This design was run with modified .lib files in place of the original ASAP7 PDK's. Gate delays, capacitances and power were changed (see the excerpt below), so these are not the results of the original ASAP7. The PDK's .lef, .gds and wire RC files are unchanged.

**config.mk**
```make
export PLATFORM = asap7
export DESIGN_NAME = fm_buffer_sched
export DESIGN_NICKNAME = d
export VERILOG_FILES = /design/src/rtl/fm_buffer_sched_pkg.sv /design/src/rtl/fm_buf_slot.sv /design/src/rtl/fm_buffer_sched.sv
export SDC_FILE = /design/constraint.sdc
export NUM_CORES = 1
export LEC_CHECK = 0
export BUFFER_PORTS_ARGS = -buffer_cell BUFx4_ASAP7_75t_R
export CAP_MARGIN = 25
export CELL_PAD_IN_SITES_DETAIL_PLACEMENT = 1
export CELL_PAD_IN_SITES_GLOBAL_PLACEMENT = 2
export CORE_MARGIN = 1.5
export CORE_UTILIZATION = 37
export CORNER = TC
export DETAILED_ROUTE_END_ITERATION = 16
export PLACE_DENSITY_LB_ADDON = 0.12
export SYNTH_ARGS = -nofsm -noshare
export SYNTH_HDL_FRONTEND = slang
export SYNTH_SLANG_ARGS = --single-unit
export TC_NLDM_LIB_FILES = /design/modified/asap7sc7p5t_AO_RVT_TT_nldm_211120.lib /design/modified/asap7sc7p5t_INVBUF_RVT_TT_nldm_220122.lib /design/modified/asap7sc7p5t_OA_RVT_TT_nldm_211120.lib /design/modified/asap7sc7p5t_SIMPLE_RVT_TT_nldm_211120.lib /design/modified/asap7sc7p5t_SEQ_RVT_TT_nldm_220123.lib
```
**constraint.sdc**
```tcl
# times in ps, capacitances in fF
create_clock -name clk -period 425 [get_ports clk]
set_clock_uncertainty 15 [all_clocks]
set_input_delay 42.5 -clock clk [delete_from_list [all_inputs] [get_ports clk]]
set_output_delay 42.5 -clock clk [all_outputs]
set_load 1 [all_outputs]
```
**src/rtl/fm_buffer_sched_pkg.sv**
```systemverilog
// Shared types and sizing for the FM ping-pong buffer scheduler.
// Holds the per-buffer state enum and the width constants used on the ports.
package fm_buffer_sched_pkg;

    localparam int FM_BUFFER_COUNT_DEF = 2;
    localparam int FM_BUFFER_SIZE_DEF  = 32;

    localparam int INDICE_LEN    = $clog2(FM_BUFFER_SIZE_DEF);
    localparam int FM_BUF_ID_LEN = $clog2(FM_BUFFER_COUNT_DEF);
    localparam int FM_LEN_BITS   = INDICE_LEN + 1;

    typedef enum logic [1:0] {
        FM_FREE,
        FM_FILLING,
        FM_READY,
        FM_READING
    } fm_buf_state_e;

endpackage

```
**src/rtl/fm_buf_slot.sv**
```systemverilog
// One FM buffer slot: ownership state plus the stored valid length.
// Ports: fill/rd start and end strobes, len_in; flags is_free/is_ready/ready_next, len.
module fm_buf_slot
    import fm_buffer_sched_pkg::*;
(
    input  logic                   clk,
    input  logic                   rst,
    input  logic                   fill_start,
    input  logic                   fill_end,
    input  logic [FM_LEN_BITS-1:0] len_in,
    input  logic                   rd_start,
    input  logic                   rd_end,
    output logic                   is_free,
    output logic                   is_ready,
    output logic                   ready_next,
    output logic [FM_LEN_BITS-1:0] len
);

    fm_buf_state_e state;
    fm_buf_state_e state_next;

    always_ff @(posedge clk) begin
        if (rst) begin
            state <= FM_FREE;
        end else begin
            state <= state_next;
        end
    end

    // An empty fill hands the buffer straight back as FREE.
    always_comb begin
        state_next = state;
        unique case (state)
            FM_FREE:    if (fill_start) state_next = FM_FILLING;
            FM_FILLING: if (fill_end)
                            state_next = (len_in != '0) ? FM_READY : FM_FREE;
            FM_READY:   if (rd_start) state_next = FM_READING;
            FM_READING: if (rd_end) state_next = FM_FREE;
        endcase
    end

    always_comb begin
        is_free    = (state == FM_FREE);
        is_ready   = (state == FM_READY);
        ready_next = (state_next == FM_READY);
    end

    always_ff @(posedge clk) begin
        if (rst) begin
            len <= '0;
        end else if (state == FM_FILLING && fill_end && len_in != '0) begin
            len <= len_in;
        end
    end

endmodule

```
**src/rtl/fm_buffer_sched.sv**
```systemverilog
// Ping-pong FM buffer scheduler between a loader (fill) and an extender (read).
// Ports: fill_req/grant/buf/done/len, rd_req/grant/buf/len/done, ready_cnt, frag_cnt, err.
module fm_buffer_sched
    import fm_buffer_sched_pkg::*;
#(
    parameter int FM_BUFFER_COUNT = FM_BUFFER_COUNT_DEF,
    parameter int FM_BUFFER_SIZE  = FM_BUFFER_SIZE_DEF
) (
    input  logic                     clk,
    input  logic                     rst,
    input  logic                     fill_req,
    output logic                     fill_grant,
    output logic [FM_BUF_ID_LEN-1:0] fill_buf,
    input  logic                     fill_done,
    input  logic [FM_LEN_BITS-1:0]   fill_len,
    input  logic                     rd_req,
    output logic                     rd_grant,
    output logic [FM_BUF_ID_LEN-1:0] rd_buf,
    output logic [FM_LEN_BITS-1:0]   rd_len,
    input  logic                     rd_done,
    output logic [1:0]               ready_cnt,
    output logic [15:0]              frag_cnt,
    output logic                     err
);

    localparam logic [FM_LEN_BITS-1:0] SIZE_LEN = FM_LEN_BITS'(FM_BUFFER_SIZE);

    logic [FM_BUFFER_COUNT-1:0] slot_free;
    logic [FM_BUFFER_COUNT-1:0] slot_ready;
    logic [FM_BUFFER_COUNT-1:0] slot_ready_next;
    logic [FM_BUFFER_COUNT-1:0] fill_start;
    logic [FM_BUFFER_COUNT-1:0] fill_end;
    logic [FM_BUFFER_COUNT-1:0] rd_start;
    logic [FM_BUFFER_COUNT-1:0] rd_end;
    logic [FM_LEN_BITS-1:0]     slot_len [FM_BUFFER_COUNT];

    logic [FM_BUF_ID_LEN-1:0] wr_sel;
    logic [FM_BUF_ID_LEN-1:0] rd_sel;
    logic                     fill_busy;
    logic                     rd_busy;
    logic                     fill_go;
    logic                     rd_go;
    logic                     fill_ok;
    logic                     rd_ok;
    logic                     len_over;
    logic [FM_LEN_BITS-1:0]   len_store;
    logic [1:0]               ready_sum;

    assign fill_go   = fill_req & ~fill_busy & slot_free[wr_sel];
    assign rd_go     = rd_req & ~rd_busy & slot_ready[rd_sel];
    assign fill_ok   = fill_done & fill_busy;
    assign rd_ok     = rd_done & rd_busy;
    assign len_over  = (fill_len > SIZE_LEN);
    assign len_store = len_over ? SIZE_LEN : fill_len;

    for (genvar i = 0; i < FM_BUFFER_COUNT; i++) begin : g_slot
        localparam logic [FM_BUF_ID_LEN-1:0] ID = FM_BUF_ID_LEN'(i);

        assign fill_start[i] = fill_go & (wr_sel == ID);
        assign fill_end[i]   = fill_ok & (fill_buf == ID);
        assign rd_start[i]   = rd_go & (rd_sel == ID);
        assign rd_end[i]     = rd_ok & (rd_buf == ID);

        fm_buf_slot u_slot (
            .clk        (clk),
            .rst        (rst),
            .fill_start (fill_start[i]),
            .fill_end   (fill_end[i]),
            .len_in     (len_store),
            .rd_start   (rd_start[i]),
            .rd_end     (rd_end[i]),
            .is_free    (slot_free[i]),
            .is_ready   (slot_ready[i]),
            .ready_next (slot_ready_next[i]),
            .len        (slot_len[i])
        );
    end

    // Counted from next-state so the register lines up with the slot states.
    always_comb begin
        ready_sum = '0;
        for (int i = 0; i < FM_BUFFER_COUNT; i++) begin
            ready_sum = ready_sum + {1'b0, slot_ready_next[i]};
        end
    end

    always_ff @(posedge clk) begin
        if (rst) begin
            fill_grant <= 1'b0;
            fill_buf   <= '0;
            fill_busy  <= 1'b0;
            wr_sel     <= '0;
            rd_grant   <= 1'b0;
            rd_buf     <= '0;
            rd_len     <= '0;
            rd_busy    <= 1'b0;
            rd_sel     <= '0;
            ready_cnt  <= '0;
            frag_cnt   <= '0;
            err        <= 1'b0;
        end else begin
            fill_grant <= fill_go;
            rd_grant   <= rd_go;
            ready_cnt  <= ready_sum;

            if (fill_go) begin
                fill_busy <= 1'b1;
                fill_buf  <= wr_sel;
            end else if (fill_ok) begin
                fill_busy <= 1'b0;
                if (fill_len != '0) wr_sel <= ~wr_sel;
            end

            if (rd_go) begin
                rd_busy <= 1'b1;
                rd_buf  <= rd_sel;
                rd_len  <= slot_len[rd_sel];
            end else if (rd_ok) begin
                rd_busy <= 1'b0;
                rd_sel  <= ~rd_sel;
                if (frag_cnt != 16'hFFFF) frag_cnt <= frag_cnt + 16'd1;
            end

            if ((fill_done & ~fill_busy) | (rd_done & ~rd_busy) |
                (fill_ok & len_over)) begin
                err <= 1'b1;
            end
        end
    end

endmodule

```
**asap7_excerpts/config.mk**
```make
# Some lines of asap7/config.mk
# A value set with ?= is a default, which the design's own settings replace.
export DONT_USE_CELLS          = *x1p*_ASAP7* *xp*_ASAP7*
export DONT_USE_CELLS          += SDF* ICG*
export IO_PLACER_H             ?= M4
export IO_PLACER_V             ?= M5
export PLACE_DENSITY ?= 0.60
export MIN_ROUTING_LAYER       ?= M2
export MIN_CLK_ROUTING_LAYER   ?= M4
export MAX_ROUTING_LAYER       ?= M7
```
**asap7_excerpts/tech.lef**
```lef
# Some lines of asap7/lef/asap7_tech_1x_201209.lef
LAYER M1
  TYPE ROUTING ;
  DIRECTION VERTICAL ;
  PITCH 0.036 ;
  WIDTH 0.018 ;
END M1
LAYER M2
  TYPE ROUTING ;
  DIRECTION HORIZONTAL ;
  WIDTH 0.018 ;
  PITCH 0.045 0.036 ;
END M2
LAYER M3
  TYPE ROUTING ;
  DIRECTION VERTICAL ;
  PITCH 0.036 ;
  WIDTH 0.018 ;
END M3
LAYER M4
  TYPE ROUTING ;
  DIRECTION HORIZONTAL ;
  PITCH 0.048 ;
  WIDTH 0.024 ;
END M4
LAYER M5
  TYPE ROUTING ;
  DIRECTION VERTICAL ;
  PITCH 0.048 ;
  WIDTH 0.024 ;
END M5
LAYER M6
  TYPE ROUTING ;
  DIRECTION HORIZONTAL ;
  PITCH 0.064 ;
  WIDTH 0.032 ;
END M6
LAYER M7
  TYPE ROUTING ;
  DIRECTION VERTICAL ;
  PITCH 0.064 ;
  WIDTH 0.032 ;
  TYPE ROUTING ;
  DIRECTION VERTICAL ;
END M7
# Some lines of asap7/lef/asap7sc7p5t_28_R_1x_220121a.lef
SITE asap7sc7p5t
  CLASS CORE ;
  SIZE 0.054 BY 0.270 ;
END asap7sc7p5t
```
**asap7_excerpts/setRC.tcl**
```tcl
# Some lines of asap7/setRC.tcl
# kohm/um and fF/um, for estimates until the routed wires are extracted.
set_layer_rc -layer M2 -resistance 4.62311E-02 -capacitance 1.84542E-01
set_layer_rc -layer M3 -resistance 3.63251E-02 -capacitance 1.53955E-01
set_layer_rc -layer M4 -resistance 2.03083E-02 -capacitance 1.89434E-01
set_layer_rc -layer M5 -resistance 1.93005E-02 -capacitance 1.71593E-01
set_layer_rc -layer M6 -resistance 1.18619E-02 -capacitance 1.76146E-01
set_layer_rc -layer M7 -resistance 1.25311E-02 -capacitance 1.47030E-01
set_wire_rc -signal -resistance 3.23151E-02 -capacitance 1.73323E-01
set_wire_rc -clock -resistance 5.13971E-02 -capacitance 1.44549E-01
```
**asap7_excerpts/modified/cells.lib**
```liberty
/* modified .lib (not the original values) */
/* Excerpt of the modified library that the flow read. Cells: for some kinds of gate, the type with
   the most instances after synthesis of run 1. It also covers part of the worst setup path after
   layout of run 1. Delay tables are given for some arcs of that path, cut to the rows and columns
   near its slews and loads. The other tables are samples, cut to their first index points. Units
   and nominal conditions, the same in each file, are given once. Other cells, attributes and tables
   are omitted. */
/* /design/modified/asap7sc7p5t_AO_RVT_TT_nldm_211120.lib (modified) */
library (asap7sc7p5t_AO_RVT_TT_nldm_211120) {
  delay_model : table_lookup;
  capacitive_load_unit (1,ff);
  leakage_power_unit : "1pW";
  time_unit : "1ps";
  voltage_unit : "1V";
  nom_voltage : 0.7;
  lu_table_template (delay_template_7x7_x1) {
    variable_1 : input_net_transition;
    variable_2 : total_output_net_capacitance;
  }
  cell (AO21x1_ASAP7_75t_R) {
    area : 0.08748;
    leakage_power () {
      value : 325.172;
    }
    pin (Y) {
      direction : output;
      function : "(A1 * A2) + (B)";
      timing () {
        related_pin : "A1";
        timing_sense : positive_unate;
        timing_type : combinational;
        cell_rise (delay_template_7x7_x1) {
          index_1 ("20, 40");
          index_2 ("0.72, 1.44, 2.88");
          values ( \
            "21.0007, 24.4709, 30.7799", \
            "24.3681, 27.8976, 34.3143" \
          );
        }
      }
    }
    pin (A1) {
      direction : input;
      capacitance : 0.572706;
    }
    pin (A2) {
      direction : input;
      capacitance : 0.587121;
    }
    pin (B) {
      direction : input;
      capacitance : 0.587859;
    }
  }
}
/* /design/modified/asap7sc7p5t_INVBUF_RVT_TT_nldm_220122.lib (modified) */
library (asap7sc7p5t_INVBUF_RVT_TT_nldm_211120) {
  lu_table_template (delay_template_7x7_x1) {
    variable_1 : input_net_transition;
    variable_2 : total_output_net_capacitance;
  }
  power_lut_template (power_template_7x7_x1) {
    variable_1 : input_transition_time;
    variable_2 : total_output_net_capacitance;
  }
  cell (BUFx2_ASAP7_75t_R) {
    area : 0.0729;
    leakage_power () {
      value : 236.017;
    }
    pin (Y) {
      direction : output;
      function : "A";
    }
    pin (A) {
      direction : input;
      capacitance : 0.806761;
    }
  }
  cell (BUFx3_ASAP7_75t_R) {
    area : 0.08748;
    pin (Y) {
      direction : output;
      function : "A";
      timing () {
        related_pin : "A";
        timing_sense : positive_unate;
        timing_type : combinational;
        cell_fall (delay_template_7x7_x1) {
          index_1 ("10, 20, 40");
          index_2 ("2.88, 5.76, 11.52");
          values ( \
            "19.9494, 23.5939, 30.0663", \
            "23.5093, 27.1336, 33.4418", \
            "29.6409, 33.3854, 39.8818" \
          );
        }
      }
    }
    pin (A) {
      direction : input;
      capacitance : 0.950681;
    }
  }
  cell (INVx1_ASAP7_75t_R) {
    area : 0.04374;
    leakage_power () {
      value : 75.715;
    }
    pin (Y) {
      direction : output;
      function : "!A";
      timing () {
        related_pin : "A";
        timing_sense : negative_unate;
        timing_type : combinational;
        cell_rise (delay_template_7x7_x1) {
          index_1 ("5, 10, 20");
          index_2 ("0.72, 1.44, 2.88");
          values ( \
            "8.35765, 11.9079, 18.8464", \
            "10.5262, 14.0552, 20.9486", \
            "14.0278, 18.475, 25.6092" \
          );
        }
      }
      internal_power () {
        related_pin : "A";
        rise_power (power_template_7x7_x1) {
          index_1 ("5, 10, 20");
          index_2 ("0.72, 1.44");
          values ( \
            "0.156833, 0.160937", \
            "0.149946, 0.153817", \
            "0.147531, 0.149978" \
          );
        }
      }
    }
    pin (A) {
      direction : input;
      capacitance : 0.818305;
    }
  }
}
/* /design/modified/asap7sc7p5t_OA_RVT_TT_nldm_211120.lib (modified) */
library (asap7sc7p5t_OA_RVT_TT_nldm_211120) {
  lu_table_template (delay_template_7x7_x1) {
    variable_1 : input_net_transition;
    variable_2 : total_output_net_capacitance;
  }
  power_lut_template (power_template_7x7_x1) {
    variable_1 : input_transition_time;
    variable_2 : total_output_net_capacitance;
  }
  cell (OA211x2_ASAP7_75t_R) {
    area : 0.11664;
    leakage_power () {
      value : 327.983;
    }
    pin (Y) {
      direction : output;
      function : "(A1 * B * C) + (A2 * B * C)";
      timing () {
        related_pin : "A1";
        timing_sense : positive_unate;
        timing_type : combinational;
        cell_rise (delay_template_7x7_x1) {
          index_1 ("5, 10");
          index_2 ("1.44, 2.88");
          values ( \
            "23.4443, 27.1753", \
            "24.7, 28.4357" \
          );
        }
      }
      internal_power () {
        related_pin : "C";
        when : "(!A1 * A2 * B)";
        rise_power (power_template_7x7_x1) {
          index_1 ("5, 10, 20");
          index_2 ("1.44, 2.88");
          values ( \
            "0.249958, 0.258168", \
            "0.24734, 0.255735", \
            "0.245475, 0.253227" \
          );
        }
      }
    }
    pin (A1) {
      direction : input;
      capacitance : 0.497854;
    }
    pin (A2) {
      direction : input;
      capacitance : 0.527246;
    }
    pin (B) {
      direction : input;
      capacitance : 0.401688;
    }
    pin (C) {
      direction : input;
      capacitance : 0.412543;
    }
  }
}
/* /design/modified/asap7sc7p5t_SIMPLE_RVT_TT_nldm_211120.lib (modified) */
library (asap7sc7p5t_SIMPLE_RVT_TT_nldm_211120) {
  lu_table_template (delay_template_7x7_x1) {
    variable_1 : input_net_transition;
    variable_2 : total_output_net_capacitance;
  }
  cell (AND2x2_ASAP7_75t_R) {
    area : 0.08748;
    leakage_power () {
      value : 230.67;
    }
    pin (Y) {
      direction : output;
      function : "(A * B)";
    }
    pin (A) {
      direction : input;
      capacitance : 0.662157;
    }
    pin (B) {
      direction : input;
      capacitance : 0.721061;
    }
  }
  cell (AND2x4_ASAP7_75t_R) {
    area : 0.1458;
    pin (Y) {
      direction : output;
      function : "(A * B)";
      timing () {
        related_pin : "B";
        timing_sense : positive_unate;
        timing_type : combinational;
        cell_fall (delay_template_7x7_x1) {
          index_1 ("20, 40");
          index_2 ("5.76, 11.52");
          values ( \
            "26.9105, 32.0774", \
            "33.3632, 38.7406" \
          );
        }
      }
    }
    pin (A) {
      direction : input;
      capacitance : 1.40126;
    }
    pin (B) {
      direction : input;
      capacitance : 1.35139;
    }
  }
  cell (NAND2x1_ASAP7_75t_R) {
    area : 0.08748;
    leakage_power () {
      value : 249.073;
    }
    pin (Y) {
      direction : output;
      function : "(!A) + (!B)";
      timing () {
        related_pin : "B";
        timing_sense : negative_unate;
        timing_type : combinational;
        cell_rise (delay_template_7x7_x1) {
          index_1 ("10, 20, 40");
          index_2 ("0.72, 1.44, 2.88, 5.76");
          values ( \
            "14.5317, 18.8311, 27.2305, 43.7468", \
            "19.031, 23.9953, 32.3916, 48.8351", \
            "25.4195, 32.1926, 42.7373, 59.7972" \
          );
        }
      }
    }
    pin (A) {
      direction : input;
      capacitance : 1.15851;
    }
    pin (B) {
      direction : input;
      capacitance : 1.15869;
    }
  }
  cell (NOR2x1_ASAP7_75t_R) {
    area : 0.08748;
    leakage_power () {
      value : 144.431;
    }
    pin (Y) {
      direction : output;
      function : "(!A * !B)";
      timing () {
        related_pin : "A";
        timing_sense : negative_unate;
        timing_type : combinational;
        cell_rise (delay_template_7x7_x1) {
          index_1 ("5, 10, 20");
          index_2 ("0.72, 1.44");
          values ( \
            "9.30614, 12.1194", \
            "10.8138, 13.6492", \
            "13.2076, 16.3627" \
          );
        }
      }
    }
    pin (A) {
      direction : input;
      capacitance : 1.41192;
    }
    pin (B) {
      direction : input;
      capacitance : 1.43422;
    }
  }
  cell (OR4x1_ASAP7_75t_R) {
    area : 0.10206;
    pin (Y) {
      direction : output;
      function : "(A) + (B) + (C) + (D)";
      timing () {
        related_pin : "A";
        timing_sense : positive_unate;
        timing_type : combinational;
        cell_fall (delay_template_7x7_x1) {
          index_1 ("20, 40");
          index_2 ("1.44, 2.88, 5.76");
          values ( \
            "42.0696, 49.1807, 61.1104", \
            "48.2296, 55.2851, 67.2242" \
          );
        }
      }
    }
    pin (A) {
      direction : input;
      capacitance : 0.792913;
    }
    pin (B) {
      direction : input;
      capacitance : 0.733967;
    }
    pin (C) {
      direction : input;
      capacitance : 0.728543;
    }
    pin (D) {
      direction : input;
      capacitance : 0.754419;
    }
  }
  cell (OR5x1_ASAP7_75t_R) {
    area : 0.11664;
    leakage_power () {
      value : 210.493;
    }
    pin (Y) {
      direction : output;
      function : "(A) + (B) + (C) + (D) + (E)";
    }
    pin (A) {
      direction : input;
      capacitance : 0.687159;
    }
    pin (B) {
      direction : input;
      capacitance : 0.624657;
    }
    pin (C) {
      direction : input;
      capacitance : 0.622448;
    }
    pin (D) {
      direction : input;
      capacitance : 0.623286;
    }
    pin (E) {
      direction : input;
      capacitance : 0.672906;
    }
  }
  cell (XNOR2x2_ASAP7_75t_R) {
    area : 0.16038;
    leakage_power () {
      value : 513.285;
    }
    pin (Y) {
      direction : output;
      function : "(A * B) + (!A * !B)";
      timing () {
        related_pin : "A";
        timing_sense : positive_unate;
        timing_type : combinational;
        when : "B";
        cell_rise (delay_template_7x7_x1) {
          index_1 ("5, 10");
          index_2 ("1.44, 2.88");
          values ( \
            "18.9925, 22.1977", \
            "19.9939, 23.1987" \
          );
        }
      }
    }
    pin (A) {
      direction : input;
      capacitance : 1.2839;
    }
    pin (B) {
      direction : input;
      capacitance : 1.24126;
    }
  }
}
/* /design/modified/asap7sc7p5t_SEQ_RVT_TT_nldm_220123.lib (modified) */
library (asap7sc7p5t_SEQ_RVT_TT_nldm_220123) {
  lu_table_template (delay_template_7x7) {
    variable_1 : input_net_transition;
    variable_2 : total_output_net_capacitance;
  }
  power_lut_template (passive_power_template_7x1) {
    variable_1 : input_transition_time;
  }
  cell (DFFHQNx1_ASAP7_75t_R) {
    area : 0.2916;
    leakage_power () {
      value : 551.369;
    }
    pin (QN) {
      direction : output;
      function : "IQN";
      timing () {
        related_pin : "CLK";
        timing_sense : non_unate;
        timing_type : rising_edge;
        cell_fall (delay_template_7x7) {
          index_1 ("20, 40, 80, 160");
          index_2 ("2.88, 5.76");
          values ( \
            "90.8151, 108.465", \
            "98.8066, 116.46", \
            "109.799, 127.463", \
            "124.61, 142.275" \
          );
        }
      }
    }
    pin (CLK) {
      direction : input;
      capacitance : 0.659883;
      internal_power () {
        when : "(!D * !QN)";
        fall_power (passive_power_template_7x1) {
          index_1 ("5, 10");
          values ( \
            "0.723035, 0.71871" \
          );
        }
      }
    }
    pin (D) {
      direction : input;
      capacitance : 0.776763;
    }
    ff (IQN,IQNN) {
      clocked_on : "CLK";
      next_state : "!D";
    }
  }
}
```
Results with the modified .lib:
* Word level (Yosys, flattened, before mapping) *
Index checks and enable logic that the tools add are counted.

storage, ports and cells
  register bits = 49
  bits in latches = 0
  RAM bits = 0
  bits in read-only memories = 0
  bits of input ports = 12
  memories kept = 0

cells by class
  $add $sub $neg = 2
  $mul = 0
  div/mod/pow operators = 0
  magnitude comparators = 4
  equal/unequal tests = 9
  shift-type cells = 0
  mux-type cells = 23
  bitwise gates (word level) = 28
  reduce and logical (&&, ||, !) cells = 13

operators with widths
  operator                                                     number
  two-way mux 6 bit                                            4
  two-way mux 2 bit                                            9
  bitwise AND 1 bit                                            17
  adder 16 x 1 -> 16 bit (second input constant)               1
  != test 16 bit (second input constant)                       1
  case mux 2 bit (4 select lines)                              2
  == test 2 bit (second input constant)                        6
  nonzero test 6 bit                                           2
  two-way mux 1 bit                                            8
  NOT 1 bit                                                    8
  greater-than comparator 6 bit (second input constant)        1
  AND reduction 3 bit                                          2
  == test 2 x 1 -> 1 bit (second input constant)               2
  logical AND 1 bit                                            4
  logical NOT 2 bit                                            2
  less-than comparator 1 x 2 -> 1 bit (second input constant)  2
  nonzero test 2 bit                                           2
  adder 1 x 1 -> 2 bit                                         1
  >= comparator 2 bit (second input constant)                  1
  NOT 1 -> 2 bit                                               1
  OR 1 bit                                                     2
  AND reduction 2 bit                                          1

* Depth between registers and ports, before layout *
Gate-level depths: netlist of run 1.

  depth in word-level cells = 9
  gate-level depth with buffers = 7

* Modules after synthesis *
From an unflattened synthesis of run 1, not the netlist that was laid out.

unflattened totals
  cells, all modules = 300
  area, all modules = 37.602 µm²

by module, submodules not included
  module           times used  cells each  area each (µm²)
  fm_buffer_sched  1           208         26.346
  fm_buf_slot      2           46          5.628

* Least setup slack after synthesis of run 1 *
OpenSTA, ideal clock, no wires.

  path type = register -> register
  start point = register frag_cnt[5]
  end point = register frag_cnt[2]
  data arrival time = 325.0 ps
  data required time = 381.1 ps
  path slack = 56.1 ps
  stages on the path, launching flop included = 7
  period minus slack after synthesis = 368.9 ps
  path through = DFFHQNx1 > OR4x2 > OR4x1 > BUFx6f > NAND3x2 > OR3x2 > AND3x2

on the way
  word-level cells in the longest chain between the ends = 2

ends and longest elaborated chain
  item                           RTL line                source
  from (decl)                    fm_buffer_sched.sv:22   output logic [15:0] frag_cnt,
  from (signal assigned)         fm_buffer_sched.sv:121  if (frag_cnt != 16'hFFFF) frag_cnt <= frag_cnt + 16'd1;
  != test 16 bit                 fm_buffer_sched.sv:121
  AND reduction 3 bit (no line)  -

Every way passes these cells.
A chain may end at the register's enable or synchronous reset.

* Final worst setup path of run 1 *
  start point = register frag_cnt[5]
  end point = register frag_cnt[11]

on the way
  word-level cells in the longest chain between the ends = 2
  elaborated cells between the ends (all ways) = 3
  classes of those cells = 1 x add/sub; 1 x eq/ne; 1 x reduce/logical

ends and longest elaborated chain
  item
  parallel branches: the longest is 2 deep, another holds adder 16 x 1 -> 16 bit

Parallel ways; which one is timed is not known.

* Cells and area after synthesis of run 1, for the excerpt's cell types *
cells by type
  cell type                      number  total area (µm²)
  INVx1                          53      2.318
  DFFHQNx1                       49      14.288
  NOR2x1                         21      1.837
  OA211x2                        19      2.216
  AND2x2                         19      1.662
  AO21x1                         17      1.487
  NAND2x1                        12      1.050
  BUFx2                          9       0.656
  XNOR2x2                        8       1.283
  OR5x1                          5       0.583
  OR4x1                          4       0.408
  AND2x4                         1       0.146
  types not in the excerpt (22)  64      7.275
  total                          281     35.211

* Worst setup path after layout of run 1, arc by arc *
With extracted wires. A load is pins plus wire; the timer also models wire resistance, so a delay can differ from the table's value at that load.

launch
  path type = register -> register
  clock arrival at the launching flip-flop = 66.5 ps

arcs
  cell type  pins       transitions   input wire delay (ps)  input transition (ps)  fanout  load (fF)  arc delay (ps)
  DFFHQNx1   CLK to QN  rise to fall  0.0                    60.4                   5       5.53       120.3
  OR4x2      B to Y     fall to fall  0.7                    75.9                   4       4.31       72.3
  OR4x1      A to Y     fall to fall  0.5                    32.0                   2       3.78       56.4
  BUFx3      A to Y     fall to fall  0.3                    38.9                   7       6.76       33.7
  AND2x4     B to Y     fall to fall  1.3                    21.1                   7       7.14       28.2
  NAND2x1    B to Y     fall to rise  0.4                    19.0                   2       1.77       25.4
  AO21x1     A1 to Y    rise to rise  0.1                    38.8                   1       0.83       24.7

at the end point
  data arrival time = 431.0 ps
  data required time = 460.7 ps
  path slack = 29.7 ps

Results with the modified .lib:
==> results.md, run 1 <==
- Total length of routed wires: 757 um
- # DRC: 0
- Worst Max-Slew Pin Slew: 98.7 ps
- Launch point of the worst reg-to-reg path: frag_cnt[5]$_SDFFE_PP0P_
- Max stage delay on crit path: 120 ps
- Violation count after the first detailed-routing iteration: 79
- Total power per unit cell area: 6860 nW/um2
- Top cell family by delay on the critical path: simple AND/OR/NAND/NOR gates
- Area used by sequential logic in the layout: about 14 um2
- Number of global-route vias before repair: 2,589
- Library cell used as clock root buffer: BUFx2_ASAP7_75t_R
- Arrival time at the worst endpoint: about 430 ps
- Count of buffers inserted at the top-level ports: 40
- Tot GR Track Use: 5.90%
- Width of the chip: 12.8 um
- Number of register bits inferred by synthesis: 49
- TritonCTS clock tree: built
- Total setup violations reported at the end of the flow: 0
- Combined buffer and inverter count along the critical path: 1
- Mapped cell area: 35.2 um2
- Area fraction of the dominant cell type after synthesis: 40.6%
- Required time reported for the critical path endpoint: between 400 and 500 ps
- Relative area change from synthesis to final layout: 21.8%
- Antenna cells: 0
- Unrepaired setup endpoints after global routing: false
- Register-to-register setup slack: 30 ps
- Detail-routed net length per standard cell: 1.84 um
- Finished Cell Area: 42.9 um2
- Final ANT Viol Nets: 0
- Power Total: between 200 and 300 uW
- DR pass1 iterations: 2
- Max clock buf depth: 2
- Synthesis warning total: 1
- Cell type with the highest aggregate area in the netlist: DFFHQNx1_ASAP7_75t_R
- Number of core rows: 35
- Biggest area contributors in the synthesized netlist: DFFHQNx1_ASAP7_75t_R, INVx1_ASAP7_75t_R, OA211x2_ASAP7_75t_R
- Maximum Capacitance Violations: 0
- Filler cells: 614
- Clock latency at the later pin of the worst-skew pair: 68 ps
- Number of H-tree levels: 2
- Worst voltage drop across the vdd grid: 2.10 mV
- Cell with the most instances after synthesis: INVx1_ASAP7_75t_R
- Die Footprint: 163 um2
- Startpoint of the most critical hold path: fill_req
- Total core area: 91.9 um2
- Dpl hpwl: 572 um
- Postcts setup bufs: 0
- Slew headroom: approximately 69%
- CP Cell Sequence: OR4x2 -> OR4x1 -> BUFx3 -> AND2x4 -> NAND2x1 -> AO21x1
- List of most frequent post-synthesis cells: INVx1_ASAP7_75t_R, DFFHQNx1_ASAP7_75t_R, NOR2x1_ASAP7_75t_R
- Highest Clock Rate: 2.53 GHz
- Cell count after synthesis: between 200 and 300
- Post-layout net count: 352
- Type of the most critical hold path: primary input to flop
- Clock slew at reported path FFs: 61 ps
- Proportion of layout cells with a drive suffix above 1: 43.4%
- Number of distinct library cells after synthesis: 34
- Worst Hold End: fill_grant$_SDFF_PP0_
- Area after DPL: 41.3 um2
- Worst R2R End: frag_cnt[11]$_SDFFE_PP0P_
- Number of cells on the worst reg-to-reg path: 6
- Global route overflow: 0
- Cell at the slowest stage of the critical path: DFFHQNx1_ASAP7_75t_R
- Final total negative setup slack: 0 ps
- Async set-reset flop share out of synthesis: 0%
- Number of top-level pins: 41
- Vias after detailed routing: 2,559
- Syn Nets: 293
- Startpoint kind of the worst setup timing path: flop
- Maximum fanout encountered on the critical timing path: 7
- Post-cts resize count: 0
- Clock sink total: 49
- Number of max-slew violations in the final report: 0
- Area of the multi-input gates: 17.7 um2
- Routed vias/inst: 6.23
- Total CTS buffers: 5
- Kind of end point of the critical path: flop
- Initial core utilization: 38.3%
- Wire length of the first global-routing pass: 1260 um
- Syn_area_per_cell: roughly 0.13 um2
- LEAKAGE: 0.0911 uW
- Maximum number of pins on one net before global-route repair: 22
- Number of hold buffers added after CTS: 12
- Vert. Die Dim: 12.8 um
- Ratio of final minimum period to clock period: 93.0%
- Worst Hold Slack: 5.79 ps
- Category of the most critical setup path: flop to flop
- PnR worst setup slack: between 20 and 30 ps
- Run status: completed
- Sequential area share after synthesis: 40.6%
- Worst hold path cell count: 3
- Final hold viol count: 0
- Post-place setup slack: 40.0 ps
- Minimum period implied by the final worst setup slack: 395 ps
- Top FF cell, synth: DFFHQNx1_ASAP7_75t_R
- Placer congestion estimate: 0.535
## power by group
part           switching [uW]  internal [uW]  total [uW]
Sequential               3.37            175         179
Clock                    62.1           22.4        84.5
Combinational            14.7           16.3        31.1
Total                    80.2            214         294
## sequential cells by signal, summed over array words and instances (netlist names), 2 cells and up
signal               count
frag_cnt                16
g_slot.u_slot.len       12
rd_len                   6
g_slot.u_slot.state      4
ready_cnt                2
## cell usage in the layout, fill, tap and decap left out, types with 4 or more instances in the layout
master,synthesis,routed
INVx1_ASAP7_75t_R,53,53
DFFHQNx1_ASAP7_75t_R,49,49
BUFx4_ASAP7_75t_R,0,40
NOR2x1_ASAP7_75t_R,21,21
AND2x2_ASAP7_75t_R,19,19
OA211x2_ASAP7_75t_R,19,19
BUFx2_ASAP7_75t_R,9,18
AO21x1_ASAP7_75t_R,17,17
NAND2x1_ASAP7_75t_R,12,12
OA21x2_ASAP7_75t_R,12,12
BUFx3_ASAP7_75t_R,0,9
XNOR2x2_ASAP7_75t_R,8,8
AND4x1_ASAP7_75t_R,7,7
AND3x1_ASAP7_75t_R,6,6
OR5x1_ASAP7_75t_R,5,5
AND5x1_ASAP7_75t_R,4,4
OR2x2_ASAP7_75t_R,4,4
AOI21x1_ASAP7_75t_R,4,4
OR4x1_ASAP7_75t_R,4,4
AND4x2_ASAP7_75t_R,4,4
## worst min-delay path: stages
cell	delay, ps
BUFx4_ASAP7_75t_R	22
AND2x2_ASAP7_75t_R	22
OA211x2_ASAP7_75t_R	34
## cell families (layout without fill, tap and decap cells)
group	after synthesis	count (layout)	synth area share, %
AOI/OAI and AO/OA	64	64	20.5
DFF	49	49	40.6
and+or+nand+nor	95	95	26.1
xor gates and xnor gates	8	8	3.64
buffers and inverters	65	125	9.23
## stage by stage
step	utilization, %	instances
global route	46.7	411
CTS	46.6	410
global placement	45.0	390
floorplan	-	281
finish	46.7	411
detailed placement	45.0	390
## metal layers
| metal | global-route usage [%] | vias up | wire length (um) |
|---|---|---|---|
| M4 | 2.01 | 26 | 44 |
| M1 | - | 1063 | - |
| M3 | 11.2 | 96 | 346 |
| M6 | 0 | 0 | 0 |
| M2 | 13.9 | 1374 | 342 |
| M5 | 1.72 | 0 | 24 |
| M7 | 0 | - | 0 |
## how the worst max path moves through the flow
stage | end | start | depth (start not counted) | slack [ps]
finish | frag_cnt[11]$_SDFFE_PP0P_ | frag_cnt[5]$_SDFFE_PP0P_ | 6 | 30
global placement | frag_cnt[11]$_SDFFE_PP0P_ | frag_cnt[5]$_SDFFE_PP0P_ | 6 | 43
global route | frag_cnt[11]$_SDFFE_PP0P_ | frag_cnt[5]$_SDFFE_PP0P_ | 6 | 18
floorplan | frag_cnt[2]$_SDFFE_PP0P_ | frag_cnt[5]$_SDFFE_PP0P_ | 6 | 56
CTS | frag_cnt[11]$_SDFFE_PP0P_ | frag_cnt[5]$_SDFFE_PP0P_ | 6 | 30
detailed placement | frag_cnt[11]$_SDFFE_PP0P_ | frag_cnt[5]$_SDFFE_PP0P_ | 6 | 40
## final cells by class
| type | count | area share [%] |
|---|---|---|
| Tap cell | 70 | 4.76 |
| Sequential cell | 49 | 33.3 |
| Clock inverter | 3 | 0.612 |
| Clock buffer | 5 | 0.850 |
| Multi-Input combinational cell | 167 | 41.2 |
| Inverter | 55 | 5.71 |
| Timing Repair Buffer | 62 | 13.6 |
Power figures use the tool's default switching activity.
==> run 2: changes to the inputs <==
Settings changed: CORE_UTILIZATION 37 to 30.
Results with the modified .lib:
==> results.md, run 2 (synthesis results as in run 1) <==
- Most common cell after layout, fill and taps aside: INVx1_ASAP7_75t_R
- Highest Clock Rate: 2.57 GHz (+1.5%)
- Total power per unit cell area: 7170 nW/um2 (+4.5%)
- Maximum number of pins on one net before global-route repair: 26 (+18%)
- Routed length on M4: 47 um (+6.8%)
- Kind of end point of the critical path: flop
- Ratio of final minimum period to clock period: 91.6% (-1.4 points)
- Final total negative setup slack: 0 ps (unchanged)
- Library cell used as clock root buffer: BUFx4_ASAP7_75t_R
- Die Footprint: 191 um2 (+18%)
- Tot GR Track Use: 4.97% (-0.93 points)
- Number of top-level pins: 41 (unchanged)
- M2 layer wirelength in the final routing: 353 um (+3.2%)
- Proportion of layout cells with a drive suffix above 1: 41.9% (-1.5 points)
- Number of max-slew violations in the final report: 0 (unchanged)
- Total length of routed wires: 773 um (+2.1%)
- Postcts setup bufs: 0 (unchanged)
- Detail-routed net length per standard cell: 1.89 um (+2.4%)
- Dpl hpwl: 587 um (+2.7%)
- Number of global-route vias before repair: 2,455 (-5.2%)
- Wire length on M3: 349 um (+0.87%)
- Total core area: 114 um2 (+24%)
- Number of hold buffers added after CTS: 3 (-9)
- Vias after detailed routing: 2,582 (+0.90%)
- Maximum Capacitance Violations: 0 (unchanged)
- Post-cts resize count: 0 (unchanged)
- Total CTS buffers: 5 (unchanged)
- Final std cells w/o fill: 410 (-0.24%)
- Clock sink total: 49 (unchanged)
- Post-layout net count: 343 (-2.6%)
- LEAKAGE: 0.0910 uW (-0.14%)
- Run status: completed
- Wire length of the first global-routing pass: 1250 um (-0.16%)
- Worst voltage drop across the vdd grid: 3.30 mV (+57%)
- Final hold viol count: 0 (unchanged)
- Slew headroom: 50.1% (-19 points)
- Registers with the most flip-flops: frag_cnt x16, g_slot.u_slot.len x12, rd_len x6
- Worst Max-Slew Pin Slew: 160 ps (+60.9 ps)
- Arrival time at the worst endpoint: 423 ps (-8 ps)
- Required time reported for the critical path endpoint: 458 ps (-3 ps)
- Startpoint kind of the worst setup timing path: flop
- Routed vias/inst: 6.30 (+1.1%)
- Total setup violations reported at the end of the flow: 0 (unchanged)
- Minimum period implied by the final worst setup slack: 389 ps (-5.82 ps)
- Max FFs per register: 16 (unchanged)
- Placer congestion estimate: 0.508 (-5.1%)
- Antenna cells: 0 (unchanged)
- Clock slew at reported path FFs: 36 ps (-25 ps)
- Relative area change from synthesis to final layout: 21.2%
- Max clock buf depth: 2 (unchanged)
- Unrepaired setup endpoints after global routing: false
- Violation count after the first detailed-routing iteration: 30 (-62%)
- Highest-count cells in the layout ignoring fill and taps: INVx1_ASAP7_75t_R, DFFHQNx1_ASAP7_75t_R, BUFx4_ASAP7_75t_R
- Maximum fanout encountered on the critical timing path: 7 (unchanged)
- Global route overflow: 0 (unchanged)
- Initial core utilization: 31.0% (-7.4 points)
- Vert. Die Dim: 13.8 um (+8.5%)
- Category of the most critical setup path: flop to flop
- DR pass1 iterations: 2 (unchanged)
- Number of H-tree levels: 2 (unchanged)
- Width of the chip: 13.8 um (+8.5%)
- Clock latency at the later pin of the worst-skew pair: 64 ps (-4 ps)
- Count of buffers inserted at the top-level ports: 40 (unchanged)
- # DRC: 0 (unchanged)
- TritonCTS clock tree: built
- Number of core rows: 39 (+11%)
- Biggest register: frag_cnt
- Final ANT Viol Nets: 0 (unchanged)
- Inst Count DP: 399 (+2.3%)
- Type of the most critical hold path: primary input to flop
- Worst Hold Slack: 6.06 ps (+0.273 ps)
run 2: cell types whose count changed in the layout (fill, tap and decap cells not counted), sizes merged:
cell	before	now
BUF	67	58
run 2: worst paths after layout:
kind                                                 from                                    to  slack (ps)  depth (start not counted)
worst min-delay path                                  rst  g_slot[1].u_slot.len[5]$_SDFFE_PP0P_           6                          3
worst max-delay path             frag_cnt[5]$_SDFFE_PP0P_             frag_cnt[11]$_SDFFE_PP0P_          36                          6
worst min register to register  frag_cnt[15]$_SDFFE_PP0P_             frag_cnt[15]$_SDFFE_PP0P_          63                          1
worst max register to register   frag_cnt[5]$_SDFFE_PP0P_             frag_cnt[11]$_SDFFE_PP0P_          36                          6
run 2: critical path, stage by stage, from the launching register on:
cell and delay, ps:
DFFHQNx1_ASAP7_75t_R 113, OR4x2_ASAP7_75t_R 73, OR4x1_ASAP7_75t_R 57, BUFx3_ASAP7_75t_R 34, AND2x4_ASAP7_75t_R 28, NAND2x1_ASAP7_75t_R 27, AO21x1_ASAP7_75t_R 25
run 2: layout make-up:
class                      count  area, um2
clock buffer                   5      0.510
fill                         703       71.0
multi-input combinational    167       17.7
tap                           78       2.27
clock inverter                 3      0.262
timing repair buffer          53       5.23
inverter                      55       2.45
sequential                    49       14.3
run 2: metrics by stage:
| stage | instance area, um2 | utilization [%] | total power, uW | setup WS, ps |
|---|---|---|---|---|
| floorplan | 35.2 | - | 207 | 56.1 |
| global placement | 41.7 | 36.7 | 216 | 43.4 |
| detailed placement | 41.7 | 36.7 | 215 | 37.4 |
| CTS | 42.7 | 37.5 | 309 | 34.4 |
| global route | 42.7 | 37.5 | 314 | 21.2 |
| finish | 42.7 | 37.5 | 306 | 35.6 |
run 2: where the power goes:
| part | internal, uW | switching [uW] | total [uW] |
|---|---|---|---|
| Combinational | 14.8 | 14.1 | 29.0 |
| Clock | 35.4 | 62.8 | 98.2 |
| Sequential | 175 | 3.49 | 179 |
run 2: per-layer routing:
metal  up-vias  GRT usage [%]  part of all wire [%]
M7           -              0                     0
M4          28           1.55                   6.1
M3         109           9.17                    45
M2        1400           12.2                    46
M5           0           1.28                   2.8
M1        1045              -                     -
M6           0              0                     0
==> run 3: changes to the inputs <==
Settings changed: CTS_BUF_LIST set to BUFx8_ASAP7_75t_R.
Results with the modified .lib:
==> results.md, run 3 (synthesis results as in run 1) <==
- Cell at the slowest stage of the critical path: DFFHQNx1_ASAP7_75t_R
- Destination of the critical timing path: frag_cnt[11]$_SDFFE_PP0P_
- Total power per unit cell area: 7810 nW/um2 (+8.9%)
- Slew headroom: 50.1% (about the same)
- Global route overflow: 0 (unchanged)
- Number of cells on the worst reg-to-reg path: 6 (unchanged)
- Number of top-level pins: 41 (unchanged)
- Dpl hpwl: 587 um (unchanged)
- Final ANT Viol Nets: 0 (unchanged)
- Max clock buf depth: 2 (unchanged)
- Library cell used as clock root buffer: BUFx8_ASAP7_75t_R
- Clock slew at reported path FFs: 22 ps (-14 ps)
- PnR worst setup slack: 41.3 ps (+5.78 ps)
- Highest-count cells in the layout ignoring fill and taps: INVx1_ASAP7_75t_R, DFFHQNx1_ASAP7_75t_R, BUFx4_ASAP7_75t_R
- Minimum period implied by the final worst setup slack: 384 ps (-5.78 ps)
- Total CTS buffers: 5 (unchanged)
- Tot GR Track Use: 4.98% (+0.011 points)
- Placer congestion estimate: 0.508 (unchanged)
- Ratio of final minimum period to clock period: 90.3% (-1.4 points)
- Worst voltage drop across the vdd grid: 2.67 mV (-19%)
- Maximum number of pins on one net before global-route repair: 26 (unchanged)
- # DRC: 0 (unchanged)
- CP Cell Sequence: OR4x2 -> OR4x1 -> BUFx3 -> AND2x4 -> NAND2x1 -> AO21x1
- Launch point of the worst reg-to-reg path: frag_cnt[5]$_SDFFE_PP0P_
- Clock latency at the later pin of the worst-skew pair: 53 ps (-11 ps)
- Vias after detailed routing: 2,562 (-0.77%)
- Proportion of layout cells with a drive suffix above 1: 41.5% (-0.35 points)
- Startpoint kind of the worst setup timing path: flop
- Arrival time at the worst endpoint: 406 ps (-16 ps)
- LEAKAGE: 0.0918 uW (+0.88%)
- Relative area change from synthesis to final layout: 21.9%
- Width of the chip: 13.8 um (unchanged)
- Worst Max-Slew Pin Slew: 160 ps (-0.107 ps)
- Category of the most critical setup path: flop to flop
- Run status: completed
- Initial core utilization: 31.0% (unchanged)
- Die Footprint: 191 um2 (unchanged)
- Biggest register: frag_cnt
- Detail-routed net length per standard cell: 1.90 um (+0.75%)
- Routed vias/inst: 6.28 (-0.29%)
- Postcts setup bufs: 0 (unchanged)
- Final hold viol count: 0 (unchanged)
- Vert. Die Dim: 13.8 um (unchanged)
- Unrepaired setup endpoints after global routing: false
- TritonCTS clock tree: built
- DR pass1 iterations: 2 (unchanged)
- Maximum Capacitance Violations: 0 (unchanged)
- Most common cell after layout, fill and taps aside: INVx1_ASAP7_75t_R
- Register-to-register setup slack: 41 ps (+6 ps)
- Top cell family by delay on the critical path: simple AND/OR/NAND/NOR gates
- Number of core rows: 39 (unchanged)
- Power Total: 335 uW (+9.5%)
- Maximum fanout encountered on the critical timing path: 7 (unchanged)
- Number of global-route vias before repair: 2,448 (-0.29%)
- Total core area: 114 um2 (unchanged)
- Highest Clock Rate: 2.61 GHz (+1.5%)
- Max FFs per register: 16 (unchanged)
- Worst R2R End: frag_cnt[11]$_SDFFE_PP0P_
- Total length of routed wires: 775 um (+0.26%)
- Type of the most critical hold path: primary input to flop
- Count of buffers inserted at the top-level ports: 40 (unchanged)
- Post-place setup slack: 37.4 ps (unchanged)
- Total setup violations reported at the end of the flow: 0 (unchanged)
- Final total negative setup slack: 0 ps (unchanged)
- Number of max-slew violations in the final report: 0 (unchanged)
- Antenna cells: 0 (unchanged)
- Post-layout net count: 341 (-0.58%)
- Registers with the most flip-flops: frag_cnt x16, g_slot.u_slot.len x12, rd_len x6
- Violation count after the first detailed-routing iteration: 23 (-23%)
- Required time reported for the critical path endpoint: 448 ps (-11 ps)
- Path length in cells of the critical path: 6 (unchanged)
- Max stage delay on crit path: 107 ps (-6 ps)
- Number of H-tree levels: 2 (unchanged)
- Clock sink total: 49 (unchanged)
- Combined buffer and inverter count along the critical path: 1 (unchanged)
- Kind of end point of the critical path: flop
- Wire length of the first global-routing pass: 1250 um (-0.16%)
- Startpoint of the worst setup timing path: frag_cnt[5]$_SDFFE_PP0P_
[run 3: power by group]
| part | internal (uW) | switching, uW | total [uW] |
|---|---|---|---|
| Sequential | 176 | 3.51 | 180 |
| Clock | 62.1 | 65.0 | 127 |
| Combinational | 14.5 | 14.0 | 28.6 |
[run 3: worst min-delay path, cell delays in order]
cell,delay (ps)
BUFx4_ASAP7_75t_R,23
NOR2x1_ASAP7_75t_R,10
AO21x1_ASAP7_75t_R,21
[run 3: repair_timing]
item,4_1_cts,5_1_grt
setup endpoints to repair,0,0
hold buffers,1,0
resized for setup,0,0
hold endpoints to repair,1,0
[run 3: how the worst min path moves through the flow]
| stage | start | to | cells after the start |
|---|---|---|---|
| 2_1_floorplan | rst | frag_cnt[15]$_SDFFE_PP0P_ | 2 |
| 5_1_grt | fill_done | fill_busy$_SDFFE_PP0P_ | 3 |
| 4_1_cts | fill_done | fill_busy$_SDFFE_PP0P_ | 3 |
| 6_report | fill_done | fill_busy$_SDFFE_PP0P_ | 3 |
| 3_3_place_gp | rst | frag_cnt[15]$_SDFFE_PP0P_ | 2 |
| 3_5_place_dp | rst | frag_cnt[15]$_SDFFE_PP0P_ | 2 |
[run 3: cell type report]
cell class / count / area, um2
fillers: 705 / 70.8
multi-input cells: 167 / 17.7
flip-flops and latches: 49 / 14.3
repair buffers: 51 / 5.09
inverters: 55 / 2.45
well taps: 78 / 2.27
clock buffers: 5 / 0.875
clock inverters: 3 / 0.262
[run 3: routing by layer]
metal  global-route usage (%)  wire, um
M6                          0         0
M5                       1.40        22
M7                          0         0
M3                       9.20       352
M4                       1.57        42
M2                       12.1       357
[run 3: stage by stage]
step	util, %	std cells	hold slack, ps	instance area (um2)
final	37.7	408	7.43	42.9
after detailed placement	36.7	399	60.5	41.7
after floorplan	-	281	36.8	35.2
after CTS	37.7	408	8.16	42.9
after global placement	36.7	399	60.8	41.7
after global routing	37.7	408	8.03	42.9
